`config.mk`:
```
export PLATFORM = ihp-sg13g2
export DESIGN_NAME = fifo_rd_prefetch
export DESIGN_NICKNAME = d
export VERILOG_FILES = /design/src/rtl/fifo_pkg.sv /design/src/rtl/fifo_skid_buf.sv /design/src/rtl/fifo_rd_prefetch.sv
export SDC_FILE = /design/constraint.sdc
export NUM_CORES = 1
export LEC_CHECK = 0
export BUFFER_PORTS_ARGS = -buffer_cell sg13g2_buf_1
export CAP_MARGIN = 20
export CORE_ASPECT_RATIO = 0.75
export CORE_MARGIN = 18
export CORE_UTILIZATION = 45
export CTS_BUF_LIST = sg13g2_buf_2 sg13g2_buf_4 sg13g2_buf_8
export DETAILED_ROUTE_END_ITERATION = 6
export PLACE_DENSITY = 0.79
export SLEW_MARGIN = 20
export SYNTH_ARGS = -nofsm -noshare
export SYNTH_HDL_FRONTEND = slang
export SYNTH_HIERARCHICAL = 1
export SYNTH_SLANG_ARGS = --single-unit
```
`constraint.sdc`:
```
create_clock -name rclk -period 1.5 [get_ports rclk]
set_input_delay 0.075 -clock rclk [delete_from_list [all_inputs] [get_ports rclk]]
set_output_delay 0.075 -clock rclk [all_outputs]
set_load 0.02 [all_outputs]
```
`src/rtl/fifo_pkg.sv`:
```
// Shared FIFO definitions used by both the read-side and write-side pointer blocks.
package fifo_pkg;

    // Default geometry of the FIFO memory.
    localparam int DATASIZE_DEF = 8;
    localparam int ADDRSIZE_DEF = 4;

    // Pointer width: one extra MSB beyond the address distinguishes laps.
    localparam int PTR_W = ADDRSIZE_DEF + 1;

    // Widest pointer bin2gray handles; narrower pointers are zero-extended
    // and the low bits of the result taken.
    localparam int PTR_MAX = 32;

    // Binary to reflected Gray code conversion.
    function automatic logic [PTR_MAX-1:0] bin2gray(input logic [PTR_MAX-1:0] b);
        return b ^ (b >> 1);
    endfunction

endpackage

```
`src/rtl/fifo_skid_buf.sv`:
```
// Two-entry in-order buffer sitting between the FIFO memory read port and the
// output stream. Head entry is always slot e0 so dout comes straight from a flop.
module fifo_skid_buf #(
    parameter int WIDTH = 8
) (
    input  logic             clk,
    input  logic             rst,
    input  logic             push,
    input  logic             pop,
    input  logic [WIDTH-1:0] din,
    output logic [WIDTH-1:0] dout,
    output logic [1:0]       cnt
);

    logic [WIDTH-1:0] e0;
    logic [WIDTH-1:0] e1;
    logic [1:0]       cnt_q;

    // Entry shuffling: a pop shifts e1 into e0, a push lands behind whatever survives.
    always_ff @(posedge clk) begin
        if (rst) begin
            e0    <= '0;
            e1    <= '0;
            cnt_q <= 2'd0;
        end else begin
            case ({push, pop})
                2'b10: begin
                    if (cnt_q == 2'd0) e0 <= din;
                    else               e1 <= din;
                    cnt_q <= cnt_q + 2'd1;
                end
                2'b01: begin
                    e0    <= e1;
                    cnt_q <= cnt_q - 2'd1;
                end
                2'b11: begin
                    if (cnt_q == 2'd2) begin
                        e0 <= e1;
                        e1 <= din;
                    end else begin
                        e0 <= din;
                    end
                end
                default: ;
            endcase
        end
    end

    assign dout = e0;
    assign cnt  = cnt_q;

endmodule

```
`src/rtl/fifo_rd_prefetch.sv`:
```
// Read side of an async FIFO with a two-word prefetch buffer that turns the
// memory read port into a registered valid/ready stream.
//
// Stream handshake: a word transfers on every rclk edge where m_valid and
// m_ready are both 1. m_valid never drops and m_data never changes while a
// word is offered and not yet taken; m_valid does not depend on m_ready.
module fifo_rd_prefetch
    import fifo_pkg::*;
#(
    parameter int DATASIZE = DATASIZE_DEF,
    parameter int ADDRSIZE = ADDRSIZE_DEF
) (
    input  logic                rclk,
    input  logic                rrst,
    input  logic [ADDRSIZE:0]   rq2_wptr,
    output logic [ADDRSIZE:0]   rptr,
    output logic [ADDRSIZE-1:0] raddr,
    input  logic [DATASIZE-1:0] rdata,
    output logic                rempty,
    output logic [DATASIZE-1:0] m_data,
    output logic                m_valid,
    input  logic                m_ready,
    output logic [1:0]          buf_cnt
);

    logic [ADDRSIZE:0]  rbin;
    logic [ADDRSIZE:0]  rbin_next;
    logic [ADDRSIZE:0]  gray_next;
    logic [PTR_MAX-1:0] gray_full;
    logic [1:0]         cnt_after;
    logic               take;
    logic               rinc;

    // Fetch a word only if it is there and the buffer will have room after this edge's take.
    always_comb begin
        take      = m_valid & m_ready;
        cnt_after = buf_cnt - {1'b0, take};
        rinc      = !rempty && (cnt_after < 2'd2);
        rbin_next = rbin + {{ADDRSIZE{1'b0}}, rinc};
        gray_full = bin2gray({{(PTR_MAX-ADDRSIZE-1){1'b0}}, rbin_next});
        gray_next = gray_full[ADDRSIZE:0];
    end

    // Pointer and empty flag registers; empty compares the look-ahead Gray pointer.
    always_ff @(posedge rclk) begin
        if (rrst) begin
            rbin   <= '0;
            rptr   <= '0;
            rempty <= 1'b1;
        end else begin
            rbin   <= rbin_next;
            rptr   <= gray_next;
            rempty <= (gray_next == rq2_wptr);
        end
    end

    assign raddr   = rbin[ADDRSIZE-1:0];
    assign m_valid = (buf_cnt != 2'd0);

    fifo_skid_buf #(
        .WIDTH (DATASIZE)
    ) u_skid_buf (
        .clk  (rclk),
        .rst  (rrst),
        .push (rinc),
        .pop  (take),
        .din  (rdata),
        .dout (m_data),
        .cnt  (buf_cnt)
    );

endmodule

```
`ihp-sg13g2_excerpts/config.mk`:
```
# Some lines of ihp-sg13g2/config.mk
# The design's config.mk overrides what is set with ?=.
export DONT_USE_CELLS += \
sg13g2_lgcp_1 \
sg13g2_sighold \
sg13g2_slgcp_1 \
sg13g2_dfrbp_2
export IO_PLACER_V ?= Metal2
export IO_PLACER_H ?= Metal3
export MIN_ROUTING_LAYER    ?= Metal2
export MAX_ROUTING_LAYER    ?= Metal5
```
`ihp-sg13g2_excerpts/tech.lef`:
```
# Some lines of ihp-sg13g2/lef/sg13g2_tech.lef
LAYER Metal1
  TYPE ROUTING ;
  DIRECTION HORIZONTAL ;
  PITCH 0.42 ;
  WIDTH 0.16 ;
END Metal1
LAYER Metal2
  TYPE ROUTING ;
  DIRECTION VERTICAL ;
  PITCH 0.48 ;
  WIDTH 0.20 ;
END Metal2
LAYER Metal3
  TYPE ROUTING ;
  DIRECTION HORIZONTAL ;
  PITCH 0.42 ;
  WIDTH 0.20 ;
END Metal3
LAYER Metal4
  TYPE ROUTING ;
  DIRECTION VERTICAL ;
  PITCH 0.48 ;
  WIDTH 0.20 ;
END Metal4
LAYER Metal5
  TYPE ROUTING ;
  DIRECTION HORIZONTAL ;
  PITCH 0.42 ;
  WIDTH 0.20 ;
END Metal5
# Some lines of ihp-sg13g2/lef/sg13g2_stdcell.lef
SITE CoreSite
  CLASS CORE ;
  SIZE 0.48 BY 3.78 ;
END CoreSite
```
`ihp-sg13g2_excerpts/setRC.tcl`:
```
# Some lines of ihp-sg13g2/setRC.tcl
# Resistance in kohm and capacitance in pF, per um of wire. Final timing uses extracted values instead.
set_layer_rc -layer Metal2 -resistance 2.53519E-03 -capacitance 1.69121E-04
set_layer_rc -layer Metal3 -resistance 1.54329E-03 -capacitance 1.82832E-04
set_layer_rc -layer Metal4 -resistance 6.31424E-04 -capacitance 1.66454E-04
set_layer_rc -layer Metal5 -resistance 6.84051E-04 -capacitance 8.57431E-05
set_wire_rc -signal -resistance 2.07259E-03 -capacitance 1.73072E-04
set_wire_rc -clock -resistance 2.48603E-03 -capacitance 1.44812E-04
```
`ihp-sg13g2_excerpts/cells.lib`:
```
/* Excerpt of the cell library that the flow read, with its values unchanged. It holds, for a
   selection of cell families, the type with the most instances after synthesis. Some cells of the
   worst setup path after synthesis are included. Some of that path's arcs have their delay table,
   in full. Everything else is left out. */
/* ihp-sg13g2/lib/sg13g2_stdcell_typ_1p20V_25C.lib */
library (sg13g2_stdcell_typ_1p20V_25C) {
  delay_model : table_lookup;
  capacitive_load_unit (1,pf);
  leakage_power_unit : "1pW";
  time_unit : "1ns";
  voltage_unit : "1V";
  nom_temperature : 25;
  nom_voltage : 1.2;
  operating_conditions (sg13g2_stdcell_typ_1p20V_25C) {
    process : 1;
    temperature : 25;
    voltage : 1.2;
  }
  lu_table_template (TIMING_DELAY_7x7ds1) {
    variable_1 : input_net_transition;
    variable_2 : total_output_net_capacitance;
  }
  cell (sg13g2_buf_8) {
    area : 23.5872;
    pin (X) {
      direction : "output";
      function : "A";
      timing () {
        related_pin : "A";
        timing_sense : positive_unate;
        timing_type : combinational;
        cell_rise (TIMING_DELAY_7x7ds1) {
          index_1 ("0.0186, 0.0966, 0.174, 0.3294, 0.6408, 1.263, 2.5074");
          index_2 ("0.001, 0.1872, 0.312, 0.5184, 0.864, 1.44, 2.4");
          values ( \
            "0.0558704, 0.128711, 0.172578, 0.244419, 0.365035, 0.565099, 0.898737", \
            "0.0936785, 0.167695, 0.211413, 0.283443, 0.403843, 0.604508, 0.938082", \
            "0.118276, 0.194256, 0.23788, 0.309986, 0.430223, 0.630608, 0.964049", \
            "0.153844, 0.234287, 0.277558, 0.348997, 0.468887, 0.668695, 1.00243", \
            "0.202884, 0.292883, 0.335451, 0.406911, 0.526009, 0.725633, 1.05896", \
            "0.269509, 0.377137, 0.419155, 0.489546, 0.608051, 0.806617, 1.13888", \
            "0.359444, 0.487487, 0.536873, 0.606497, 0.725066, 0.923544, 1.25452" \
          );
        }
      }
    }
    pin (A) {
      direction : "input";
      capacitance : 0.00856578;
      rise_capacitance : 0.00870885;
      fall_capacitance : 0.00842272;
    }
  }
  cell (sg13g2_dfrbpq_1) {
    area : 48.9888;
    cell_leakage_power : 510.516;
    pin (Q) {
      direction : "output";
      function : "IQ";
      timing () {
        related_pin : "CLK";
        timing_sense : non_unate;
        timing_type : rising_edge;
        cell_fall (TIMING_DELAY_7x7ds1) {
          index_1 ("0.0186, 0.0966, 0.174, 0.3294, 0.6408, 1.263, 2.5074");
          index_2 ("0.001, 0.0234, 0.039, 0.0648, 0.108, 0.18, 0.3");
          values ( \
            "0.154285, 0.209118, 0.243731, 0.300859, 0.396453, 0.555453, 0.820278", \
            "0.191894, 0.246853, 0.281603, 0.338701, 0.434144, 0.593605, 0.857955", \
            "0.217177, 0.272107, 0.306819, 0.363899, 0.459339, 0.618299, 0.883161", \
            "0.253708, 0.308658, 0.343414, 0.400468, 0.495945, 0.654813, 0.919667", \
            "0.304544, 0.359502, 0.394272, 0.451322, 0.546755, 0.705678, 0.97054", \
            "0.373717, 0.428682, 0.463415, 0.520528, 0.615938, 0.774976, 1.03977", \
            "0.460282, 0.51517, 0.549932, 0.607023, 0.702482, 0.861511, 1.12629" \
          );
        }
      }
    }
    pin (CLK) {
      direction : "input";
      capacitance : 0.00276968;
      rise_capacitance : 0.00296935;
      fall_capacitance : 0.00253673;
    }
    pin (D) {
      direction : "input";
      capacitance : 0.00141962;
      rise_capacitance : 0.00140953;
      fall_capacitance : 0.00142972;
    }
    pin (RESET_B) {
      direction : "input";
      capacitance : 0.00508666;
      rise_capacitance : 0.00509659;
      fall_capacitance : 0.00507838;
    }
    ff (IQ,IQN) {
      clear : "RESET_B'";
      clocked_on : "CLK";
      next_state : "D";
    }
  }
  cell (sg13g2_mux2_1) {
    area : 18.144;
    cell_leakage_power : 246.339;
    pin (X) {
      direction : "output";
      function : "(!S*A0)+(S*A1)";
    }
    pin (A0) {
      direction : "input";
      capacitance : 0.00278055;
      rise_capacitance : 0.00282301;
      fall_capacitance : 0.00273808;
    }
    pin (A1) {
      direction : "input";
      capacitance : 0.00288461;
      rise_capacitance : 0.0029269;
      fall_capacitance : 0.00284232;
    }
    pin (S) {
      direction : "input";
      capacitance : 0.00505031;
      rise_capacitance : 0.00509659;
      fall_capacitance : 0.00500403;
    }
  }
  cell (sg13g2_nand2b_2) {
    area : 14.5152;
    pin (Y) {
      direction : "output";
      function : "!(!A_N*B)";
      timing () {
        related_pin : "A_N";
        timing_sense : positive_unate;
        timing_type : combinational;
        cell_fall (TIMING_DELAY_7x7ds1) {
          index_1 ("0.0186, 0.0966, 0.174, 0.3294, 0.6408, 1.263, 2.5074");
          index_2 ("0.001, 0.0468, 0.078, 0.1296, 0.216, 0.36, 0.6");
          values ( \
            "0.0842136, 0.188233, 0.254974, 0.364938, 0.548765, 0.855287, 1.36588", \
            "0.122387, 0.226631, 0.293458, 0.40356, 0.587554, 0.894106, 1.40512", \
            "0.148539, 0.254066, 0.320917, 0.431082, 0.615266, 0.92166, 1.43262", \
            "0.18721, 0.295218, 0.362141, 0.472347, 0.656424, 0.963047, 1.47398", \
            "0.240283, 0.354225, 0.421262, 0.53126, 0.715459, 1.02227, 1.53309", \
            "0.305728, 0.43165, 0.497936, 0.608675, 0.79228, 1.09934, 1.60973", \
            "0.386684, 0.53154, 0.601177, 0.71073, 0.894434, 1.20021, 1.71059" \
          );
        }
      }
    }
    pin (A_N) {
      direction : "input";
      capacitance : 0.00219968;
      rise_capacitance : 0.00223209;
      fall_capacitance : 0.00216728;
    }
    pin (B) {
      direction : "input";
      capacitance : 0.00561566;
      rise_capacitance : 0.00570838;
      fall_capacitance : 0.00552294;
    }
  }
  cell (sg13g2_nor2_1) {
    area : 7.2576;
    cell_leakage_power : 82.9235;
    pin (Y) {
      direction : "output";
      function : "!(A+B)";
    }
    pin (A) {
      direction : "input";
      capacitance : 0.00304068;
      rise_capacitance : 0.00301218;
      fall_capacitance : 0.00306918;
    }
    pin (B) {
      direction : "input";
      capacitance : 0.00291906;
      rise_capacitance : 0.00299277;
      fall_capacitance : 0.00284534;
    }
  }
}
```
Use of the excerpt's cells after synthesis --
Cells by type:
- dfrbpq_1 | number 28, area 1371.7 µm²
- nor2_1 | number 21, area 152.4 µm²
- mux2_1 | number 11, area 199.6 µm²
- buf_8 | number 3, area 70.8 µm²
- nand2b_2 | number 1, area 14.5 µm²
- types not in the excerpt (27) | number 109, area 1175.7 µm²
- total | number 173, area 2984.6 µm²

Worst setup path after synthesis, arc by arc --
OpenSTA, ideal clock, no wires.
Launch: path type register to register, launch clock arrival 0.0000 ns
Arcs:
- dfrbpq_1 | arc CLK->Q, edge in and out rise->fall, slew at the input 0.0000 ns, load 0.0498 pF, arc delay 0.2586 ns
- nand2b_2 | arc A_N->Y, edge in and out fall->fall, slew at the input 0.1572 ns, load 0.0120 pF, arc delay 0.1681 ns
- a21oi_2 | arc A2->Y, edge in and out fall->rise, slew at the input 0.0531 ns, load 0.0144 pF, arc delay 0.1032 ns
- buf_8 | arc A->X, edge in and out rise->rise, slew at the input 0.0943 ns, load 0.0489 pF, arc delay 0.1116 ns
- buf_16 | arc A->X, edge in and out rise->rise, slew at the input 0.0405 ns, load 0.0371 pF, arc delay 0.0737 ns
- inv_4 | arc A->Y, edge in and out rise->fall, slew at the input 0.0242 ns, load 0.0033 pF, arc delay 0.0188 ns
- o21ai_1 | arc A1->Y, edge in and out fall->rise, slew at the input 0.0101 ns, load 0.0214 pF, arc delay 0.2058 ns
- a221oi_1 | arc A2->Y, edge in and out rise->fall, slew at the input 0.2428 ns, load 0.0030 pF, arc delay 0.1390 ns
- nor3_1 | arc B->Y, edge in and out fall->rise, slew at the input 0.0936 ns, load 0.0014 pF, arc delay 0.0992 ns
End of the path: arrival 1.1780 ns, required time 1.3696 ns, slack 0.1916 ns

==> metrics.md <==
| Metric | Value |
|---|---|
| Status | complete, no violations |
| Vias in the first global route | 1,349 |
| Initial DRC count | 102 |
| Total track usage | 5.27% |
| DRT Pass-1 Iters | 4 |
| Combinational fraction of design power | 35.3% |
| CTS tree | done |
| Worst Skew | 0.00445 ns |
| CORE AREA | 6370 um^2 |
| Routed Antenna Nets | 0 |
| Height of the chip | 107 um |
| Die area | 13,900 um^2 |
| Placement row count | 18 |
| Worst path cell trace | buf_1, nor2_1, nand3b_1, mux2_1, nor2b_1 |
| CP peak stage delay | 0.42 ns |
| Type of origin of the critical path | register |
| Num CTS Buffers | 5 |
| Unrepaired setup endpoints after global routing | no |
| Synth Area per Inst | 17.3 um^2 |
| Filler cell count | 377 |
| Metal2 WL | 2720 um |
| Setup-failing EPs final | 0 |
| First-pass GRT wire length | 8110 um |
| Nets | 265 |
| P_sw | 0.733 mW |
| Vias after detailed routing | 1,294 |
| # port buffers | 36 |
| Post-Synthesis Cells | 173 |
| Post-synthesis cell area | 2980 um^2 |
| Worst EP arrival | 1.43 ns |
| CP Capture Type | register |
| IR drop worst, VDD | 6.65 mV |
| Sequential area share after synthesis | 46.0% |
| Max-fanout violation count | 0 |
| Worst-path clk slew | 0.05 ns |
| CTS max path bufs | 2 |
| # diodes | 0 |
| Final Max Slew Viols | 0 |
| Largest net degree at the start of global routing | 9 |
| Highest metal used | Metal4 |
| Required @ worst endpoint | 1.57 ns |
| Share of layout cells above drive strength 1 | 5.26% |
| Synth warn | 4 |
| Initial Util | 46.9% |
| Switching part of the total | 29.1% |
| Setup TNS | 0 ns |
| Final count of hold timing violations | 0 |
| Metal4 wire length | 42 um |
| Leak Pwr | 192 nW |
| Die Span X | 130 um |
| Vias per cell | 5.24 |
| Final Cell Area | 3470 um^2 |
| Critical Path Slowest Stage Cell | nand3b_1 |
| Routability cong. | 0.476 |
| Unique cell type count in the Yosys netlist | 32 |
| Routed length per instance | 20.1 um |
| Syn-to-layout area delta | 16.3% |
| Flop pwr share | 53.7% |
| Period Utilization, post-route | 90.5% |
| Relative slew margins | 81.7% |
| FF+latch count, synth | 28 |
| Total Routed Length | 4960 um |
| Crit path max fanout | 8 |
| Clock Root Buffer | buf_4 |
| Hold Crit Class | input port to register |
| Slew @ Worst Pin | 0.458 ns |
| Buf/Inv on CP | 1 |
| P_int | 1.78 mW |
| DRC violations left | 0 |
| Placed inst area | 3350 um^2 |
| H-tree depth | 2 |
| Detailed Place HPWL | 4010 um |
| CTS sink count | 28 |
| I/O pins | 37 |
| CP delay by family, top | simple AND/OR/NAND/NOR gates |
| Worst skew pair latency | 0.20 ns |
| Taps Inserted | 0 |
| Total design power | 2.51 mW |
| Max-Cap Viols | 0 |
| Critical path class | register to register |
| Tmin final | 1.36 ns |
| Initial antenna violation count | 0 |
| Metal3 WL | 2190 um |
| Clock Power Share | 11.0% |
| PD cells | 724 nW/um^2 |
| Fmax | 0.736 GHz |
| Gr ovfl total | 0 |
## power groups by stage
| stage | registers, mW | logic [mW] | clock network (mW) |
|---|---|---|---|
| 4_1_cts | 1.35 | 0.871 | 0.288 |
| 5_1_grt | 1.37 | 0.984 | 0.314 |
| 3_3_place_gp | 1.36 | 0.849 | 0 |
| 2_1_floorplan | 1.44 | 0.604 | 0 |
| 6_report | 1.35 | 0.888 | 0.278 |
| 3_5_place_dp | 1.37 | 0.866 | 0 |
## logic make-up (layout without fill, tap and decap cells)
logic type | after synthesis | after routing | synth area share, %
AO/OA/AOI/OAI | 22 | 22 | 8.81
XOR/XNOR | 15 | 15 | 7.30
buffers and inverters | 18 | 66 | 7.54
flip-flops | 28 | 28 | 46.0
multiplexers | 11 | 11 | 6.69
other | 2 | 28 | 0.486
AND/OR/NAND/NOR | 77 | 77 | 23.2
## repair_timing
| item | 4_1_cts | 5_1_grt |
|---|---|---|
| setup endpoints to repair | 0 | 7 |
| setup buffers | 0 | 5 |
| hold buffers | 0 | 0 |
| gates resized for setup | 0 | 0 |
## through the flow
step	hold WS, ns	std cells	worst slack (ns)	utilization, %
floorplan	0.249	199	0.192	-
global placement	0.291	237	0.0964	52.6
detailed placement	0.286	237	0.0679	52.6
CTS	0.0744	242	0.0532	53.8
global route	0.0815	247	0.0154	54.5
finish	0.0766	247	0.142	54.5
## final timing paths
kind / startpoint / endpoint / slack [ns] / depth (start not counted)
max: u_skid_buf/cnt[0] / u_skid_buf/e1[4] / 0.14 / 5
min: rrst / u_skid_buf/dout[0] / 0.08 / 2
min reg2reg: u_skid_buf/dout[6] / u_skid_buf/dout[6] / 0.31 / 2
max reg2reg: u_skid_buf/cnt[0] / u_skid_buf/e1[4] / 0.14 / 5
## cells in the final DEF, fill, tap and decap left out, drive strengths merged
cell type,netlist,routed
buf,13,61
inv,5,5
nand2,3,3
nor4,3,3
nand3,3,3
or2,1,1
nor3,12,12
a21o,3,3
a21oi,6,6
nor2b,14,14
mux2,11,11
nand3b,4,4
nand4,2,2
tiehi,2,28
or3,1,1
dfrbpq,28,28
a221oi,7,7
o21ai,4,4
nor2,22,22
and3,1,1
xor2,11,11
xnor2,4,4
nand2b,1,1
a22oi,2,2
and2,10,10
## flip-flops by register name, summed over array words and instances, names as in the netlist
signal / count
rbin: 4
rempty: 1
rptr: 5
u_skid_buf/cnt: 2
u_skid_buf/dout: 8
u_skid_buf/e1: 8
## cell usage after synthesis (all sizes together)
cell / count / area (um^2)
inv: 5 / 32.7
nand2b: 1 / 14.5
nand3: 3 / 27.2
tiehi: 2 / 14.5
nor4: 3 / 32.7
nand4: 2 / 21.8
nand2: 3 / 21.8
or2: 1 / 9.07
a22oi: 2 / 21.7
dfrbpq: 28 / 1370
nand3b: 4 / 50.8
and2: 10 / 90.7
xnor2: 4 / 58.1
o21ai: 4 / 36.3
nor3: 12 / 109
a21oi: 6 / 65.3
nor2b: 14 / 127
xor2: 11 / 160
nor2: 22 / 163
a21o: 3 / 38.1
mux2: 11 / 200
a221oi: 7 / 102
or3: 1 / 12.7
buf: 13 / 192
and3: 1 / 12.7
## cell type report
| type | count | area, um^2 | area share, % |
|---|---|---|---|
| multi-input cells | 125 | 1370 | 39.6 |
| flip-flops and latches | 28 | 1370 | 39.5 |
| repair buffers | 56 | 417 | 12.0 |
| tie cells | 28 | 203 | 5.85 |
| clock buffers | 5 | 72.6 | 2.09 |
| inverters | 5 | 32.7 | 0.941 |
## routing by layer
metal | GRT usage, % | vias up
Metal5 | 0 | -
Metal4 | 0 | 0
Metal3 | 8.30 | 8
Metal2 | 13.6 | 554
Metal1 | - | 732
Power figures use the tool's default switching activity.
